`config.mk`:
```
export PLATFORM = ihp-sg13g2
export DESIGN_NAME = ddr3_axi_req_split_flat
export DESIGN_NICKNAME = d
export VERILOG_FILES = /design/src/rtl/ddr3_axi_req_split_pkg.sv /design/src/rtl/ddr3_axi_req_split_if.sv /design/src/rtl/ddr3_axi_req_split_arbiter.sv /design/src/rtl/ddr3_axi_req_split.sv /design/src/flat_wrapper.sv
export SDC_FILE = /design/constraint.sdc
export NUM_CORES = 1
export LEC_CHECK = 0
export BUFFER_PORTS_ARGS = -buffer_cell sg13g2_buf_2
export CAP_MARGIN = 25
export CORE_MARGIN = 20
export CORE_UTILIZATION = 40
export CTS_BUF_LIST = sg13g2_buf_4 sg13g2_buf_8 sg13g2_buf_16
export DETAILED_ROUTE_END_ITERATION = 6
export GPL_ROUTABILITY_DRIVEN = 0
export PLACE_DENSITY_LB_ADDON = 0.08
export SLEW_MARGIN = 40
export SYNTH_ARGS = -nofsm -noshare
export SYNTH_HDL_FRONTEND = slang
export SYNTH_SLANG_ARGS = --single-unit
```
`constraint.sdc`:
```
create_clock -name clock -period 1.9 [get_ports clock]
set_input_delay 0.19 -clock clock [delete_from_list [all_inputs] [get_ports clock]]
set_output_delay 0.19 -clock clock [all_outputs]
set_load 0.02 [all_outputs]
```
`src/rtl/ddr3_axi_req_split_pkg.sv`:
```
// Shared constants for the DDR3 AXI request front-end: burst encoding,
// splitter FSM states and arbitration modes.
package ddr3_axi_pkg;

  localparam logic [1:0] BURST_INCR = 2'b01;

  localparam int ARB_RR      = 0;
  localparam int ARB_RD_PRIO = 1;

  typedef enum logic [1:0] {
    ST_IDLE  = 2'd0,
    ST_WRITE = 2'd1,
    ST_READ  = 2'd2
  } state_t;

endpackage

```
`src/rtl/ddr3_axi_req_split_if.sv`:
```
// AXI AW/AR request channels, memory-controller command ports and completion
// pulses of the request splitter; slave is the splitter's view.
interface ddr3_axi_req_split_if #(
  parameter int ADDRS         = 32,
  parameter int AXI_ID_WIDTH  = 4,
  parameter int MEM_ID_WIDTH  = 4,
  parameter int MEM_BURST_LEN = 4
);
  localparam int LENW = $clog2(MEM_BURST_LEN);

  logic                    axi_awvalid_i, axi_awready_o;
  logic [ADDRS-1:0]        axi_awaddr_i;
  logic [AXI_ID_WIDTH-1:0] axi_awid_i;
  logic [7:0]              axi_awlen_i;
  logic [1:0]              axi_awburst_i;

  logic                    axi_arvalid_i, axi_arready_o;
  logic [ADDRS-1:0]        axi_araddr_i;
  logic [AXI_ID_WIDTH-1:0] axi_arid_i;
  logic [7:0]              axi_arlen_i;
  logic [1:0]              axi_arburst_i;

  logic                    mem_wrreq_o, mem_wrack_i, mem_wrerr_i, mem_wrlst_o;
  logic [LENW-1:0]         mem_wrlen_o;
  logic [MEM_ID_WIDTH-1:0] mem_wrtid_o;
  logic [ADDRS-1:0]        mem_wradr_o;

  logic                    mem_rdreq_o, mem_rdack_i, mem_rderr_i, mem_rdlst_o;
  logic [LENW-1:0]         mem_rdlen_o;
  logic [MEM_ID_WIDTH-1:0] mem_rdtid_o;
  logic [ADDRS-1:0]        mem_rdadr_o;

  logic                    wr_done_o, wr_done_err_o;
  logic [AXI_ID_WIDTH-1:0] wr_done_id_o;
  logic                    rd_done_o, rd_done_err_o;
  logic [AXI_ID_WIDTH-1:0] rd_done_id_o;

  modport slave (
    input  axi_awvalid_i, axi_awaddr_i, axi_awid_i, axi_awlen_i, axi_awburst_i,
    input  axi_arvalid_i, axi_araddr_i, axi_arid_i, axi_arlen_i, axi_arburst_i,
    input  mem_wrack_i, mem_wrerr_i, mem_rdack_i, mem_rderr_i,
    output axi_awready_o, axi_arready_o,
    output mem_wrreq_o, mem_wrlst_o, mem_wrlen_o, mem_wrtid_o, mem_wradr_o,
    output mem_rdreq_o, mem_rdlst_o, mem_rdlen_o, mem_rdtid_o, mem_rdadr_o,
    output wr_done_o, wr_done_id_o, wr_done_err_o,
    output rd_done_o, rd_done_id_o, rd_done_err_o
  );

  modport master (
    output axi_awvalid_i, axi_awaddr_i, axi_awid_i, axi_awlen_i, axi_awburst_i,
    output axi_arvalid_i, axi_araddr_i, axi_arid_i, axi_arlen_i, axi_arburst_i,
    output mem_wrack_i, mem_wrerr_i, mem_rdack_i, mem_rderr_i,
    input  axi_awready_o, axi_arready_o,
    input  mem_wrreq_o, mem_wrlst_o, mem_wrlen_o, mem_wrtid_o, mem_wradr_o,
    input  mem_rdreq_o, mem_rdlst_o, mem_rdlen_o, mem_rdtid_o, mem_rdadr_o,
    input  wr_done_o, wr_done_id_o, wr_done_err_o,
    input  rd_done_o, rd_done_id_o, rd_done_err_o
  );

endinterface

```
`src/rtl/ddr3_axi_req_split_arbiter.sv`:
```
// AW/AR grant logic: round-robin, or read priority with a write starvation
// limit. Grants are combinational; pointer and counter update on each grant.
module ddr3_rw_arbiter
  import ddr3_axi_pkg::*;
#(
  parameter int ARB_MODE      = ARB_RR,
  parameter int WR_STARVE_MAX = 4
) (
  input  logic clk,
  input  logic rst,
  input  logic req_w,
  input  logic req_r,
  input  logic idle,
  output logic grant_w,
  output logic grant_r
);
  localparam int SW = $clog2(WR_STARVE_MAX + 2);

  logic          last_w;
  logic [SW-1:0] starve_cnt;
  logic          w_wins;

  always_comb begin
    w_wins = 1'b1;
    if (req_r) begin
      if (ARB_MODE == ARB_RD_PRIO) w_wins = (starve_cnt == SW'(WR_STARVE_MAX));
      else                         w_wins = !last_w;
    end
  end

  assign grant_w = idle & req_w & w_wins;
  assign grant_r = idle & req_r & !grant_w;

  always_ff @(posedge clk) begin
    if (rst) begin
      last_w     <= 1'b0;
      starve_cnt <= '0;
    end else if (grant_w) begin
      last_w     <= 1'b1;
      starve_cnt <= '0;
    end else if (grant_r) begin
      last_w <= 1'b0;
      if (req_w && starve_cnt != SW'(WR_STARVE_MAX)) starve_cnt <= starve_cnt + SW'(1);
    end
  end

endmodule

```
`src/rtl/ddr3_axi_req_split.sv`:
```
// Splits arbitrated AXI AW/AR bursts into memory commands of at most
// MEM_BURST_LEN beats, tagged in acceptance order, and pulses completion.
module ddr3_axi_req_split
  import ddr3_axi_pkg::*;
#(
  parameter int ADDRS         = 32,
  parameter int WIDTH         = 32,
  parameter int AXI_ID_WIDTH  = 4,
  parameter int MEM_ID_WIDTH  = 4,
  parameter int MEM_BURST_LEN = 4,
  parameter int ARB_MODE      = ARB_RR,
  parameter int WR_STARVE_MAX = 4
) (
  input logic                 clock,
  input logic                 reset,
  ddr3_axi_req_split_if.slave bus
);
  localparam int               MASKS    = WIDTH / 8;
  localparam int               ASH      = $clog2(MASKS);
  localparam int               LENW     = $clog2(MEM_BURST_LEN);
  localparam logic [ADDRS-1:0] LOW_MASK = ADDRS'(MASKS - 1);
  localparam logic [8:0]       MBL9     = 9'(MEM_BURST_LEN);

  state_t                  state, state_nx;
  logic [8:0]              remaining, remaining_nx;
  logic [ADDRS-1:0]        adr, adr_nx;
  logic [AXI_ID_WIDTH-1:0] aid, aid_nx, done_id, done_id_nx;
  logic [MEM_ID_WIDTH-1:0] tag, tag_nx, tid, tid_nx;
  logic                    err, err_nx, done_err, done_err_nx;
  logic                    wr_done, wr_done_nx, rd_done, rd_done_nx;

  logic       grant_w, grant_r, idle, wr_act, rd_act, ack, ack_err, last;
  logic [8:0] chunk;

  assign idle    = (state == ST_IDLE);
  assign wr_act  = (state == ST_WRITE);
  assign rd_act  = (state == ST_READ);
  assign chunk   = (remaining > MBL9) ? MBL9 : remaining;
  assign last    = (remaining <= MBL9);
  // acks on the channel not currently commanding are ignored
  assign ack     = (wr_act & bus.mem_wrack_i) | (rd_act & bus.mem_rdack_i);
  assign ack_err = (wr_act & bus.mem_wrerr_i) | (rd_act & bus.mem_rderr_i);

  ddr3_rw_arbiter #(
    .ARB_MODE      (ARB_MODE),
    .WR_STARVE_MAX (WR_STARVE_MAX)
  ) u_arb (
    .clk     (clock),
    .rst     (reset),
    .req_w   (bus.axi_awvalid_i),
    .req_r   (bus.axi_arvalid_i),
    .idle    (idle),
    .grant_w (grant_w),
    .grant_r (grant_r)
  );

  always_comb begin
    state_nx     = state;
    remaining_nx = remaining;
    adr_nx       = adr;
    aid_nx       = aid;
    tid_nx       = tid;
    tag_nx       = tag;
    err_nx       = err;
    wr_done_nx   = 1'b0;
    rd_done_nx   = 1'b0;
    done_err_nx  = 1'b0;
    done_id_nx   = '0;
    case (state)
      ST_IDLE: begin
        if (grant_w) begin
          adr_nx       = bus.axi_awaddr_i & ~LOW_MASK;
          remaining_nx = {1'b0, bus.axi_awlen_i} + 9'd1;
          aid_nx       = bus.axi_awid_i;
          tid_nx       = tag;
          tag_nx       = tag + MEM_ID_WIDTH'(1);
          err_nx       = (bus.axi_awburst_i != BURST_INCR);
          state_nx     = ST_WRITE;
        end else if (grant_r) begin
          adr_nx       = bus.axi_araddr_i & ~LOW_MASK;
          remaining_nx = {1'b0, bus.axi_arlen_i} + 9'd1;
          aid_nx       = bus.axi_arid_i;
          tid_nx       = tag;
          tag_nx       = tag + MEM_ID_WIDTH'(1);
          err_nx       = (bus.axi_arburst_i != BURST_INCR);
          state_nx     = ST_READ;
        end
      end
      default: begin
        if (ack) begin
          remaining_nx = remaining - chunk;
          adr_nx       = adr + (ADDRS'(chunk) << ASH);
          err_nx       = err | ack_err;
          if (last) begin
            state_nx    = ST_IDLE;
            done_err_nx = err | ack_err;
            done_id_nx  = aid;
            wr_done_nx  = wr_act;
            rd_done_nx  = rd_act;
          end
        end
      end
    endcase
  end

  always_ff @(posedge clock) begin
    if (reset) begin
      state     <= ST_IDLE;
      remaining <= '0;
      adr       <= '0;
      aid       <= '0;
      tid       <= '0;
      tag       <= '0;
      err       <= 1'b0;
      wr_done   <= 1'b0;
      rd_done   <= 1'b0;
      done_err  <= 1'b0;
      done_id   <= '0;
    end else begin
      state     <= state_nx;
      remaining <= remaining_nx;
      adr       <= adr_nx;
      aid       <= aid_nx;
      tid       <= tid_nx;
      tag       <= tag_nx;
      err       <= err_nx;
      wr_done   <= wr_done_nx;
      rd_done   <= rd_done_nx;
      done_err  <= done_err_nx;
      done_id   <= done_id_nx;
    end
  end

  assign bus.axi_awready_o = idle & grant_w;
  assign bus.axi_arready_o = idle & grant_r;

  // command fields are forced to zero whenever their request is low
  assign bus.mem_wrreq_o = wr_act;
  assign bus.mem_wrlst_o = wr_act & last;
  assign bus.mem_wrlen_o = wr_act ? LENW'(chunk - 9'd1) : '0;
  assign bus.mem_wrtid_o = wr_act ? tid : '0;
  assign bus.mem_wradr_o = wr_act ? adr : '0;

  assign bus.mem_rdreq_o = rd_act;
  assign bus.mem_rdlst_o = rd_act & last;
  assign bus.mem_rdlen_o = rd_act ? LENW'(chunk - 9'd1) : '0;
  assign bus.mem_rdtid_o = rd_act ? tid : '0;
  assign bus.mem_rdadr_o = rd_act ? adr : '0;

  assign bus.wr_done_o     = wr_done;
  assign bus.wr_done_id_o  = wr_done ? done_id : '0;
  assign bus.wr_done_err_o = wr_done & done_err;
  assign bus.rd_done_o     = rd_done;
  assign bus.rd_done_id_o  = rd_done ? done_id : '0;
  assign bus.rd_done_err_o = rd_done & done_err;

endmodule
```
`src/flat_wrapper.sv`:
```
// flat-port wrapper written by rule: the top's interface ports become plain ports
module ddr3_axi_req_split_flat import ddr3_axi_pkg::*;
#(
  parameter int ADDRS         = 32,
  parameter int WIDTH         = 32,
  parameter int AXI_ID_WIDTH  = 4,
  parameter int MEM_ID_WIDTH  = 4,
  parameter int MEM_BURST_LEN = 4,
  parameter int ARB_MODE      = ARB_RR,
  parameter int WR_STARVE_MAX = 4
)
  (clock, reset, bus_axi_awvalid_i, bus_axi_awaddr_i, bus_axi_awid_i, bus_axi_awlen_i, bus_axi_awburst_i, bus_axi_arvalid_i, bus_axi_araddr_i, bus_axi_arid_i, bus_axi_arlen_i, bus_axi_arburst_i, bus_mem_wrack_i, bus_mem_wrerr_i, bus_mem_rdack_i, bus_mem_rderr_i, bus_axi_awready_o, bus_axi_arready_o, bus_mem_wrreq_o, bus_mem_wrlst_o, bus_mem_wrlen_o, bus_mem_wrtid_o, bus_mem_wradr_o, bus_mem_rdreq_o, bus_mem_rdlst_o, bus_mem_rdlen_o, bus_mem_rdtid_o, bus_mem_rdadr_o, bus_wr_done_o, bus_wr_done_id_o, bus_wr_done_err_o, bus_rd_done_o, bus_rd_done_id_o, bus_rd_done_err_o);
  ddr3_axi_req_split_if #(.ADDRS(ADDRS), .AXI_ID_WIDTH(AXI_ID_WIDTH), .MEM_ID_WIDTH(MEM_ID_WIDTH), .MEM_BURST_LEN(MEM_BURST_LEN)) bus_i ();
  input logic clock;
  input logic reset;
  input wire logic [$bits(bus_i.axi_awvalid_i)-1:0] bus_axi_awvalid_i;
  input wire logic [$bits(bus_i.axi_awaddr_i)-1:0] bus_axi_awaddr_i;
  input wire logic [$bits(bus_i.axi_awid_i)-1:0] bus_axi_awid_i;
  input wire logic [$bits(bus_i.axi_awlen_i)-1:0] bus_axi_awlen_i;
  input wire logic [$bits(bus_i.axi_awburst_i)-1:0] bus_axi_awburst_i;
  input wire logic [$bits(bus_i.axi_arvalid_i)-1:0] bus_axi_arvalid_i;
  input wire logic [$bits(bus_i.axi_araddr_i)-1:0] bus_axi_araddr_i;
  input wire logic [$bits(bus_i.axi_arid_i)-1:0] bus_axi_arid_i;
  input wire logic [$bits(bus_i.axi_arlen_i)-1:0] bus_axi_arlen_i;
  input wire logic [$bits(bus_i.axi_arburst_i)-1:0] bus_axi_arburst_i;
  input wire logic [$bits(bus_i.mem_wrack_i)-1:0] bus_mem_wrack_i;
  input wire logic [$bits(bus_i.mem_wrerr_i)-1:0] bus_mem_wrerr_i;
  input wire logic [$bits(bus_i.mem_rdack_i)-1:0] bus_mem_rdack_i;
  input wire logic [$bits(bus_i.mem_rderr_i)-1:0] bus_mem_rderr_i;
  output wire logic [$bits(bus_i.axi_awready_o)-1:0] bus_axi_awready_o;
  output wire logic [$bits(bus_i.axi_arready_o)-1:0] bus_axi_arready_o;
  output wire logic [$bits(bus_i.mem_wrreq_o)-1:0] bus_mem_wrreq_o;
  output wire logic [$bits(bus_i.mem_wrlst_o)-1:0] bus_mem_wrlst_o;
  output wire logic [$bits(bus_i.mem_wrlen_o)-1:0] bus_mem_wrlen_o;
  output wire logic [$bits(bus_i.mem_wrtid_o)-1:0] bus_mem_wrtid_o;
  output wire logic [$bits(bus_i.mem_wradr_o)-1:0] bus_mem_wradr_o;
  output wire logic [$bits(bus_i.mem_rdreq_o)-1:0] bus_mem_rdreq_o;
  output wire logic [$bits(bus_i.mem_rdlst_o)-1:0] bus_mem_rdlst_o;
  output wire logic [$bits(bus_i.mem_rdlen_o)-1:0] bus_mem_rdlen_o;
  output wire logic [$bits(bus_i.mem_rdtid_o)-1:0] bus_mem_rdtid_o;
  output wire logic [$bits(bus_i.mem_rdadr_o)-1:0] bus_mem_rdadr_o;
  output wire logic [$bits(bus_i.wr_done_o)-1:0] bus_wr_done_o;
  output wire logic [$bits(bus_i.wr_done_id_o)-1:0] bus_wr_done_id_o;
  output wire logic [$bits(bus_i.wr_done_err_o)-1:0] bus_wr_done_err_o;
  output wire logic [$bits(bus_i.rd_done_o)-1:0] bus_rd_done_o;
  output wire logic [$bits(bus_i.rd_done_id_o)-1:0] bus_rd_done_id_o;
  output wire logic [$bits(bus_i.rd_done_err_o)-1:0] bus_rd_done_err_o;
  assign bus_i.axi_awvalid_i = bus_axi_awvalid_i;
  assign bus_i.axi_awaddr_i = bus_axi_awaddr_i;
  assign bus_i.axi_awid_i = bus_axi_awid_i;
  assign bus_i.axi_awlen_i = bus_axi_awlen_i;
  assign bus_i.axi_awburst_i = bus_axi_awburst_i;
  assign bus_i.axi_arvalid_i = bus_axi_arvalid_i;
  assign bus_i.axi_araddr_i = bus_axi_araddr_i;
  assign bus_i.axi_arid_i = bus_axi_arid_i;
  assign bus_i.axi_arlen_i = bus_axi_arlen_i;
  assign bus_i.axi_arburst_i = bus_axi_arburst_i;
  assign bus_i.mem_wrack_i = bus_mem_wrack_i;
  assign bus_i.mem_wrerr_i = bus_mem_wrerr_i;
  assign bus_i.mem_rdack_i = bus_mem_rdack_i;
  assign bus_i.mem_rderr_i = bus_mem_rderr_i;
  assign bus_axi_awready_o = bus_i.axi_awready_o;
  assign bus_axi_arready_o = bus_i.axi_arready_o;
  assign bus_mem_wrreq_o = bus_i.mem_wrreq_o;
  assign bus_mem_wrlst_o = bus_i.mem_wrlst_o;
  assign bus_mem_wrlen_o = bus_i.mem_wrlen_o;
  assign bus_mem_wrtid_o = bus_i.mem_wrtid_o;
  assign bus_mem_wradr_o = bus_i.mem_wradr_o;
  assign bus_mem_rdreq_o = bus_i.mem_rdreq_o;
  assign bus_mem_rdlst_o = bus_i.mem_rdlst_o;
  assign bus_mem_rdlen_o = bus_i.mem_rdlen_o;
  assign bus_mem_rdtid_o = bus_i.mem_rdtid_o;
  assign bus_mem_rdadr_o = bus_i.mem_rdadr_o;
  assign bus_wr_done_o = bus_i.wr_done_o;
  assign bus_wr_done_id_o = bus_i.wr_done_id_o;
  assign bus_wr_done_err_o = bus_i.wr_done_err_o;
  assign bus_rd_done_o = bus_i.rd_done_o;
  assign bus_rd_done_id_o = bus_i.rd_done_id_o;
  assign bus_rd_done_err_o = bus_i.rd_done_err_o;
  ddr3_axi_req_split #(.ADDRS(ADDRS), .WIDTH(WIDTH), .AXI_ID_WIDTH(AXI_ID_WIDTH), .MEM_ID_WIDTH(MEM_ID_WIDTH), .MEM_BURST_LEN(MEM_BURST_LEN), .ARB_MODE(ARB_MODE), .WR_STARVE_MAX(WR_STARVE_MAX)) u_core (.clock(clock), .reset(reset), .bus(bus_i));
endmodule
```
==> impl_metrics.toml, run 1 <==
[synth]
yosysTopAreaCell = "dfrbpq_1"
synthCells = 659
syn-cell-area_um2 = 9000
synth_seq_cells = 62
yosysWarnings = 1
avgSynthCellArea_um2 = 13.7
synth.top_cell.area_share = 0.338
synth_area_leaders = "dfrbpq_1 34%, and2_1 8.7%, mux2_1 5.0%"
synth.lib_cells_used.distinct = 39
seq_area_frac_synth = 0.338

[clock_network]
clk_transition_reported_paths_ps = 30
clk_latency_ps = 300
cts-root-buf = "buf_8"
htreeDepth = 4
cts_buffer_depth = 2
clock-sinks = 62
cts_tree = "done"
cts_hold_buffers = 0
numCtsBuffers = 17

[placement]
io_buffers = 185
dp_hpwl_um = 21400

[grt]
grt_start_max_net_pins = 17
grt_use_total = 0.0961
overflow = 0
antenna_found_initial = 0
grt_pass1_vias = 5525
grt_pass1_wl_um = 39400

[layout]
final_cell_mix = "187 x buf_2, 86 x and2_1, 70 x buf_1"
diodes = 0
fin_nets = 1029
drive_above_1_share = 0.233
layout_commonest_cell = "buf_2"
area_growth_pct = 30.0

[routing]
avgRoutedWirePerCell_um = 27.8
first_pass_iters = 5
viasPerCell = 5.80
num_vias = 5385
wirelength_um = 25900
dr_wl_metal3_um = 11700
antenna_left = 0
wl_metal2_um = 13500
drtIter0Drc = 353
routed-wl-metal4_um = 648
remaining_drc_errors = 0

[worst_setup_path]
required_ps = 1710
endpoint_kind = "primary output"
worst_ep_arrival_time_ps = 1390
path_class = "reg -> out"
start_kind = "flip-flop"
cp_max_fo = 8

[status]
status = "complete, but fails checks"
failed_checks = "max-fanout violations"

[sta]
setup_viol = 0
worst_clock_skew_ps = 14.4
fin_crit_sh = 0.833
fin_crit_ps = 1580
drv_fanout = 1
grt_setup_unrepaired = "false"
relSlewSlack = 0.870
slew_violations = 0
tns_ps = 0
hold_violations = 0
tightest_slew_ps = 325
fmax_mhz = 632

[power_and_ir_drop]
ir_drop_uv = 9990
p_total_w = 0.00496
p_leak_nw = 672
power_density_nw_per_um2 = 424

[worst_hold_path]
hp-class = "in -> reg"

[floorplan]
rows = 38
initial_utilization = 0.418
taps = 0
die_area_um2 = 36100
die_h_um = 190
ios = 194
core_um2 = 21500
die_w_um = 190

[flow_run]
drv_cap = 0
## layout make-up
cell class	instances	area, um^2
clock buffer	17	749
clock inverter	2	10.9
fill	1272	9810
inverter	14	81.6
multi-input combinational	509	5100
sequential	62	3040
tie	66	479
timing repair buffer	259	2240
## power breakdown
part	internal [W]	switching (W)	total, W
Sequential	0.00199	0.000128	0.00211
Combinational	0.000420	0.000677	0.00110
Clock	0.00126	0.000488	0.00175
Total	0.00367	0.00129	0.00496
## per-layer routing
metal	share of wire	vias to the layer above	GRT usage
Metal2	0.52	2451	0.239
Metal4	0.025	0	0.00148
Metal3	0.45	130	0.154
Metal1	-	2804	-
Metal5	0	-	0
## cells by family after synthesis
logic type             count (synthesis)  synth area share
AND/OR/NAND/NOR                      337             0.338
multiplexers                          25            0.0504
flip-flops                            62             0.338
other                                  2           0.00161
buffers and inverters                 86            0.0942
AO/OA/AOI/OAI                        131             0.152
XOR/XNOR                              16            0.0258
## worst paths after layout
path	start	endpoint	slack [ps]	cells past startpoint
worst max-delay path	u_core.state[1]	bus_mem_rdadr_o[9]	320	6
worst max register to register	u_core.state[0]	u_core.remaining[7]	320	6
worst min register to register	u_core.aid[0]	u_core.done_id[0]	270	1
worst min-delay path	reset	u_core.adr[29]	60	2
## timing repair
item                                    4_1_cts  5_1_grt
setup buffers                                 0        4
endpoints found under the setup margin        0        1
gates resized for setup                       0        0
## critical path, stage by stage, from the launching register on
cell      delay, ps
dfrbpq_1        180
buf_1           140
nand2b_1        140
inv_1           190
buf_1           220
and2_1          130
buf_2           100
## registers in the layout, summed over array words and instances (netlist names), 2 cells and up
signal	flops
u_core.state	2
u_core.remaining	9
u_core.tag	4
u_core.done_id	4
u_core.adr	30
u_core.aid	4
u_core.tid	4
## metrics by stage
stage	instance area (um^2)	util	setup slack (ps)	cells	hold slack (ps)
finish	11700	0.544	317	929	59.3
floorplan	9460	-	553	723	253
detailed placement	10900	0.507	334	906	266
CTS	11700	0.542	119	925	42.6
global route	11700	0.544	135	929	46.8
global placement	10900	0.507	376	906	264
## cells in the mapped netlist (all sizes together)
master	n
and2	86
buf	72
nand2	64
dfrbpq	62
nor2	58
o21ai	45
a21oi	44
nand3	29
mux2	25
nor3	24
a221oi	20
nand4	19
inv	14
nor4	14
a21o	12
a22oi	10
nand2b	10
xor2	10
and4	8
nand3b	6
xnor2	6
and3	5
or2	5
nor2b	4
or4	3
or3	2
tiehi	1
tielo	1
Power figures use the tool's default switching activity.
==> inputs of run 2 (changes only) <==
==> constraint.sdc (replaced) <==
create_clock -name clock -period 1.6 [get_ports clock]
set_input_delay 0.16 -clock clock [delete_from_list [all_inputs] [get_ports clock]]
set_output_delay 0.16 -clock clock [all_outputs]
set_load 0.02 [all_outputs]
==> run 2 against run 1 <==
Sequential power increased by 19%; cell count rose by 0.54%; core utilization up 0.30 points; combinational power rose by 22%; clock skew decreased by 4.0 ps; routed wire length rose by 0.52%; first-iteration DRC count rose by 1.4%; clock-buffer cell count unchanged; non-clock buffer count rose by 5; global-route usage decreased by 0.092 points; design area up 0.56%; the flow still finishes with violations (max-fanout violations).
==> impl_metrics.toml, run 2 (synthesis gave the netlist of run 1 again) <==
[power_and_ir_drop]
p_leak_nw = 671
switching_share = 0.263
comb_power_share = 0.225
ir_drop_uv = 17400
seqPwrFrac = 0.423
switching_power_w = 0.00156
pwr-share-clk = 0.352
power_density_nw_per_um2 = 505
intPower_w = 0.00438

[sta]
grt_setup_unrepaired = "false"
setup_ws_ps = 110
tns_ps = 0
worst_clock_skew_ps = 10.4
relSlewSlack = 0.881
fmax_mhz = 671
hold_violations = 0
tightest_slew_ps = 297
fin_crit_ps = 1490
fin_crit_sh = 0.931
slew_violations = 0
setup_viol = 0
drv_fanout = 1

[floorplan]
initial_utilization = 0.418
die_area_um2 = 36100
die_h_um = 190
core_um2 = 21500
taps = 0
rows = 38
ios = 194
die_w_um = 190

[clock_network]
clock-sinks = 62
cts_buffer_depth = 2
cts_tree = "done"
numCtsBuffers = 17
clk_latency_ps = 300
cts-root-buf = "buf_8"
cts_hold_buffers = 0
clk_transition_reported_paths_ps = 30
htreeDepth = 4

[grt]
antenna_found_initial = 0
grt_start_max_net_pins = 17
overflow = 0
grt_use_total = 0.0951
grt_pass1_wl_um = 39200
grt_pass1_vias = 5600

[layout]
layout_commonest_cell = "buf_2"
reg_top3 = "u_core.adr (30), u_core.remaining (9)"
final_cell_mix = "197 x buf_2, 85 x and2_1, 65 x buf_1"
area_growth_pct = 30.8
drive_above_1_share = 0.248
fin_cells = 934
postLayoutCoreUtil = 0.547
diodes = 0
regMostFlops = "u_core.adr"
fin_nets = 1034
largest_reg_flops = 30

[worst_setup_path]
r2r_end = "u_core.adr[21]"
path_delay_family = "simple AND/OR/NAND/NOR gates"
worst_ep_arrival_time_ps = 1330
required_ps = 1440
r2r-start = "u_core.remaining[1]"
worst_path_largest_cell_delay_ps = 260
cp.depth = 5
cpMaxStageDelayCell = "nor4_2"
worst-path-buf-inv = 2
cp_max_fo = 5
crit_chain = "nor4_2, and2_2, buf_1, a21oi_1, buf_2"
ff2ff_path_depth = 6
endpoint_kind = "primary output"
start_kind = "flip-flop"
reg2reg_slack_ps = 170
path_class = "reg -> out"

[worst_hold_path]
min_to = "u_core.aid[2]"
hold-path-cell-count = 3
hp-class = "in -> reg"
hp-start = "bus_axi_awid_i[2]"

[routing]
wirelength_um = 26000
remaining_drc_errors = 0
drtIter0Drc = 358
num_vias = 5490
antenna_left = 0
avgRoutedWirePerCell_um = 27.8
viasPerCell = 5.88
first_pass_iters = 5

[placement]
dp_cells = 912
io_buffers = 185
dp_hpwl_um = 21500
dpl_worst_slack_ps = 133

[flow_run]
drv_cap = 0

[status]
status = "complete, but fails checks"
failed_checks = "max-fanout violations"
## run 2: power by group through the flow
stage / sequential (W) / clock, W / combinational [W]
after floorplan: 0.00245 / 0 / 0.00100
after global placement: 0.00252 / 0 / 0.00128
after detailed placement: 0.00253 / 0 / 0.00130
after CTS: 0.00251 / 0.00213 / 0.00131
after global routing: 0.00253 / 0.00219 / 0.00148
final: 0.00251 / 0.00209 / 0.00134
## run 2: repair_timing
action / in CTS / in global routing
setup buffers: 0 / 3
pin swaps: 0 / 1
setup endpoints to repair: 16 / 31
gates resized for setup: 4 / 12
## run 2: through the flow
| step | total power (W) | hold slack [ps] | cell area (um^2) |
|---|---|---|---|
| after detailed placement | 0.00383 | 268 | 10900 |
| after global placement | 0.00380 | 267 | 10900 |
| after CTS | 0.00595 | 37.6 | 11700 |
| final | 0.00594 | 61.1 | 11800 |
| after floorplan | 0.00345 | 253 | 9460 |
| after global routing | 0.00621 | 38.9 | 11800 |
## run 2: worst max path at each step
stage | startpoint | end | slack (ps)
final | u_core.remaining[8] | bus_mem_wrlen_o[0] | 110
after global routing | u_core.state[1] | bus_mem_rdadr_o[28] | 10
after CTS | u_core.state[1] | bus_mem_wradr_o[28] | 20
after detailed placement | u_core.state[0] | u_core.remaining[7] | 130
after global placement | u_core.state[0] | u_core.remaining[7] | 150
after floorplan | u_core.adr[6] | u_core.adr[25] | 250
## run 2: final cells by class
cell class                 count  area (um^2)
clock inverter                 2         10.9
timing repair buffer         264         2290
fill                        1289         9750
inverter                      14         94.3
multi-input combinational    509         5100
tie                           66          479
sequential                    62         3040
clock buffer                  17          749
## run 2: routing by layer
layer / global-route usage / vias up / wire length [um]
Metal5: 0 / - / 24
Metal4: 0.00185 / 5 / 1110
Metal3: 0.152 / 193 / 11700
Metal2: 0.236 / 2476 / 13200
Metal1: - / 2816 / -
## run 2: worst reg2reg max path: stages (launching register included)
cell and delay (ps):
dfrbpq_1 250, a22oi_1 100, or2_2 200, a21oi_1 180, and4_1 270, nand4_1 140, a221oi_1 150
==> inputs of run 3 (changes only) <==
--- a/config.mk
+++ b/config.mk
@@ -5,6 +5,7 @@
 export SDC_FILE = /design/constraint.sdc
 export NUM_CORES = 1
 export LEC_CHECK = 0
+export ABC_AREA = 1
 export BUFFER_PORTS_ARGS = -buffer_cell sg13g2_buf_2
 export CAP_MARGIN = 25
 export CORE_MARGIN = 20
==> run 3 against run 2 <==
The flow finishes with violations (max-fanout violations, negative setup slack); design area is 12% higher; setup slack worse by 1100 ps; total power is 8.6% higher; synthesized cell count is 9.4% lower; die area is 12% lower; combinational power is 34% higher; register-to-register slack worse by 1200 ps; clock-buffer cell count stayed put; non-clock buffer count is 176 higher; sequential cell count stayed put; clock skew is 0.60 ps higher; hold slack worse by 55 ps.
==> impl_metrics.toml, run 3 <==
[sta]
fin_crit_ps = 2630
setup_ws_ps = -1030
relSlewSlack = 0.867
grt_setup_unrepaired = "true"
slew_violations = 0
fmax_mhz = 380
setup_viol = 24
worst_clock_skew_ps = 11.0
drv_fanout = 1
tightest_slew_ps = 333
hold_violations = 0
fin_crit_sh = 1.65

[routing]
viasPerCell = 5.21
drtIter0Drc = 292
routed-wl-metal4_um = 1130
remaining_drc_errors = 0
wl_metal2_um = 13400
dr_wl_metal3_um = 10300
antenna_left = 0
num_vias = 5688
wirelength_um = 24900
avgRoutedWirePerCell_um = 22.8
first_pass_iters = 4
maxUsedRoutingLayer = "Metal4"

[layout]
reg_top3 = "u_core.adr (30), u_core.remaining (9)"
fill_cells = 865
diodes = 0
postLayoutCoreUtil = 0.727
fin_nets = 1181
fin_area_um2 = 13200
drive_above_1_share = 0.290
area_growth_pct = 73.6
fin_cells = 1092
regMostFlops = "u_core.adr"
final_cell_mix = "204 x buf_2, 152 x buf_1, 90 x inv_1"
layout_commonest_cell = "buf_2"
largest_reg_flops = 30

[clock_network]
clk_transition_reported_paths_ps = 40
cts_buffer_depth = 2
cts_tree = "done"
htreeDepth = 4
cts-root-buf = "buf_4"
numCtsBuffers = 17
clk_latency_ps = 460
clock-sinks = 62

[synth]
synthCells = 597
synth_seq_cells = 62
synth.lib_cells_used.distinct = 29
yosysTopAreaCell = "dfrbpq_1"
synth.most_common_cell = "nor2_1"
synth_common_cells = "105 x nor2_1, 89 x inv_1, 68 x nand2_1, 62 x dfrbpq_1, 50 x a221oi_1"
seq_area_frac_synth = 0.399
synth_area_leaders = "dfrbpq_1 40%, nor2_1 10%, a221oi_1 9.5%"
yosysWarnings = 1
syn-cell-area_um2 = 7610
synth_ff_type = "dfrbpq_1"
synth.top_cell.area_share = 0.399
avgSynthCellArea_um2 = 12.7

[placement]
placed_cell_area_um2 = 10400
dp_cells = 930
dpl_worst_slack_ps = -896
io_buffers = 185
dp_hpwl_um = 18100

[floorplan]
die_area_um2 = 31600
die_h_um = 178
rows = 35
taps = 0
ios = 194
die_w_um = 178
initial_utilization = 0.419
core_um2 = 18200

[grt]
antenna_found_initial = 0
grt_use_total = 0.105
grt_start_max_net_pins = 17
grt_pass1_wl_um = 37500
overflow = 0
grt_pass1_vias = 5564

[worst_setup_path]
required_ps = 1940
cpMaxStageDelayCell = "dfrbpq_2"
start_kind = "flip-flop"
path_class = "reg -> reg"
endpoint_kind = "flip-flop"
r2r-start = "u_core.remaining[5]"
worst_path_largest_cell_delay_ps = 190
cp_max_fo = 6
ff2ff_path_depth = 23
r2r_end = "u_core.adr[30]"
crit_chain = "nor2_2, nand2_2, nor2_2, nand3_1, buf_1, o21ai_1, nand2_2, nand2_2, nand4_1, nor3_2, nand4_1, buf_2, nor3_2, nand4_1, nor3_2, nand4_1, buf_2, nor3_2, buf_8, nand2_2, nand2_2, nand3_1, a21oi_2"
path_delay_family = "simple AND/OR/NAND/NOR gates"
crit_top_cell = "nand2_2"
reg2reg_slack_ps = -1030
worst_ep_arrival_time_ps = 2970
worst-path-buf-inv = 4

[power_and_ir_drop]
switching_power_w = 0.00171
seqPwrFrac = 0.388
p_leak_nw = 420
switching_share = 0.265
comb_power_share = 0.277
pwr-share-clk = 0.335
ir_drop_uv = 8670
intPower_w = 0.00474
power_density_nw_per_um2 = 489

[flow_run]
drv_cap = 0

[status]
failed_checks = "max-fanout violations, negative setup slack"
status = "complete, but fails checks"

[worst_hold_path]
min_to = "u_core.adr[18]"
hp-class = "in -> reg"
hp-start = "bus_axi_araddr_i[18]"
hold-path-cell-count = 3
run 3: cells by family (layout without fill, tap and decap cells):
logic type / after synthesis / after routing / synth area share
AOI/OAI and AO/OA: 144 / 144 / 0.209
buffers and inverters: 129 / 560 / 0.103
muxes: 3 / 3 / 0.00716
DFF: 62 / 62 / 0.399
other: 2 / 66 / 0.00191
and+or+nand+nor: 249 / 249 / 0.264
xor gates and xnor gates: 8 / 8 / 0.0153
run 3: stage by stage:
step | hold WS [ps] | setup TNS, ps | total power (W)
3_5_place_dp | 272 | -12720 | 0.00394
5_1_grt | 3.14 | -21260 | 0.00676
2_1_floorplan | 258 | -11900 | 0.00337
6_report | 5.86 | -16850 | 0.00646
3_3_place_gp | 267 | -10710 | 0.00391
4_1_cts | 0.727 | -16880 | 0.00627
run 3: worst max path at each step:
| stage | startpoint | to | slack [ps] | cells past startpoint |
|---|---|---|---|---|
| finish | u_core.remaining[5] | u_core.adr[30] | -1030 | 23 |
| detailed placement | u_core.remaining[4] | u_core.adr[26] | -900 | 21 |
| global placement | u_core.remaining[8] | u_core.adr[29] | -790 | 21 |
| CTS | u_core.remaining[8] | u_core.adr[30] | -830 | 21 |
| global route | u_core.remaining[5] | u_core.adr[30] | -1210 | 23 |
| floorplan | u_core.remaining[7] | u_core.adr[27] | -950 | 19 |
run 3: power by group through the flow:
stage                     logic [W]  registers [W]  clock network (W)
after global placement      0.00139        0.00252                  0
after detailed placement    0.00142        0.00252                  0
after CTS                   0.00157        0.00250            0.00220
final                       0.00179        0.00251            0.00216
after global routing        0.00196        0.00252            0.00227
after floorplan            0.000858        0.00251                  0
run 3: final cells by class:
type | count | area [um^2] | share of cell area
Sequential cell | 62 | 3050 | 0.231
Multi-Input combinational cell | 404 | 3940 | 0.299
Inverter | 90 | 528 | 0.0400
Clock buffer | 17 | 740 | 0.0561
Tie cell | 66 | 479 | 0.0363
Timing Repair Buffer | 440 | 4390 | 0.333
Clock inverter | 13 | 70.8 | 0.00536
run 3: timing repair:
item | 4_1_cts | 5_1_grt
setup buffers | 90 | 53
resized for setup | 33 | 68
hold buffers | 60 | 6
pin swaps | 11 | 31
endpoints found under the setup margin | 80 | 83
endpoints found under the hold margin | 34 | 4
run 3: tightest hold or removal path: stages:
cell	delay, ps
buf_2	60
a221oi_1	120
a221oi_1	90
run 3: layer usage:
layer	vias to the layer above	global-route usage
Metal1	2965	-
Metal2	2553	0.275
Metal3	170	0.154
Metal4	0	0.00419
Metal5	-	0
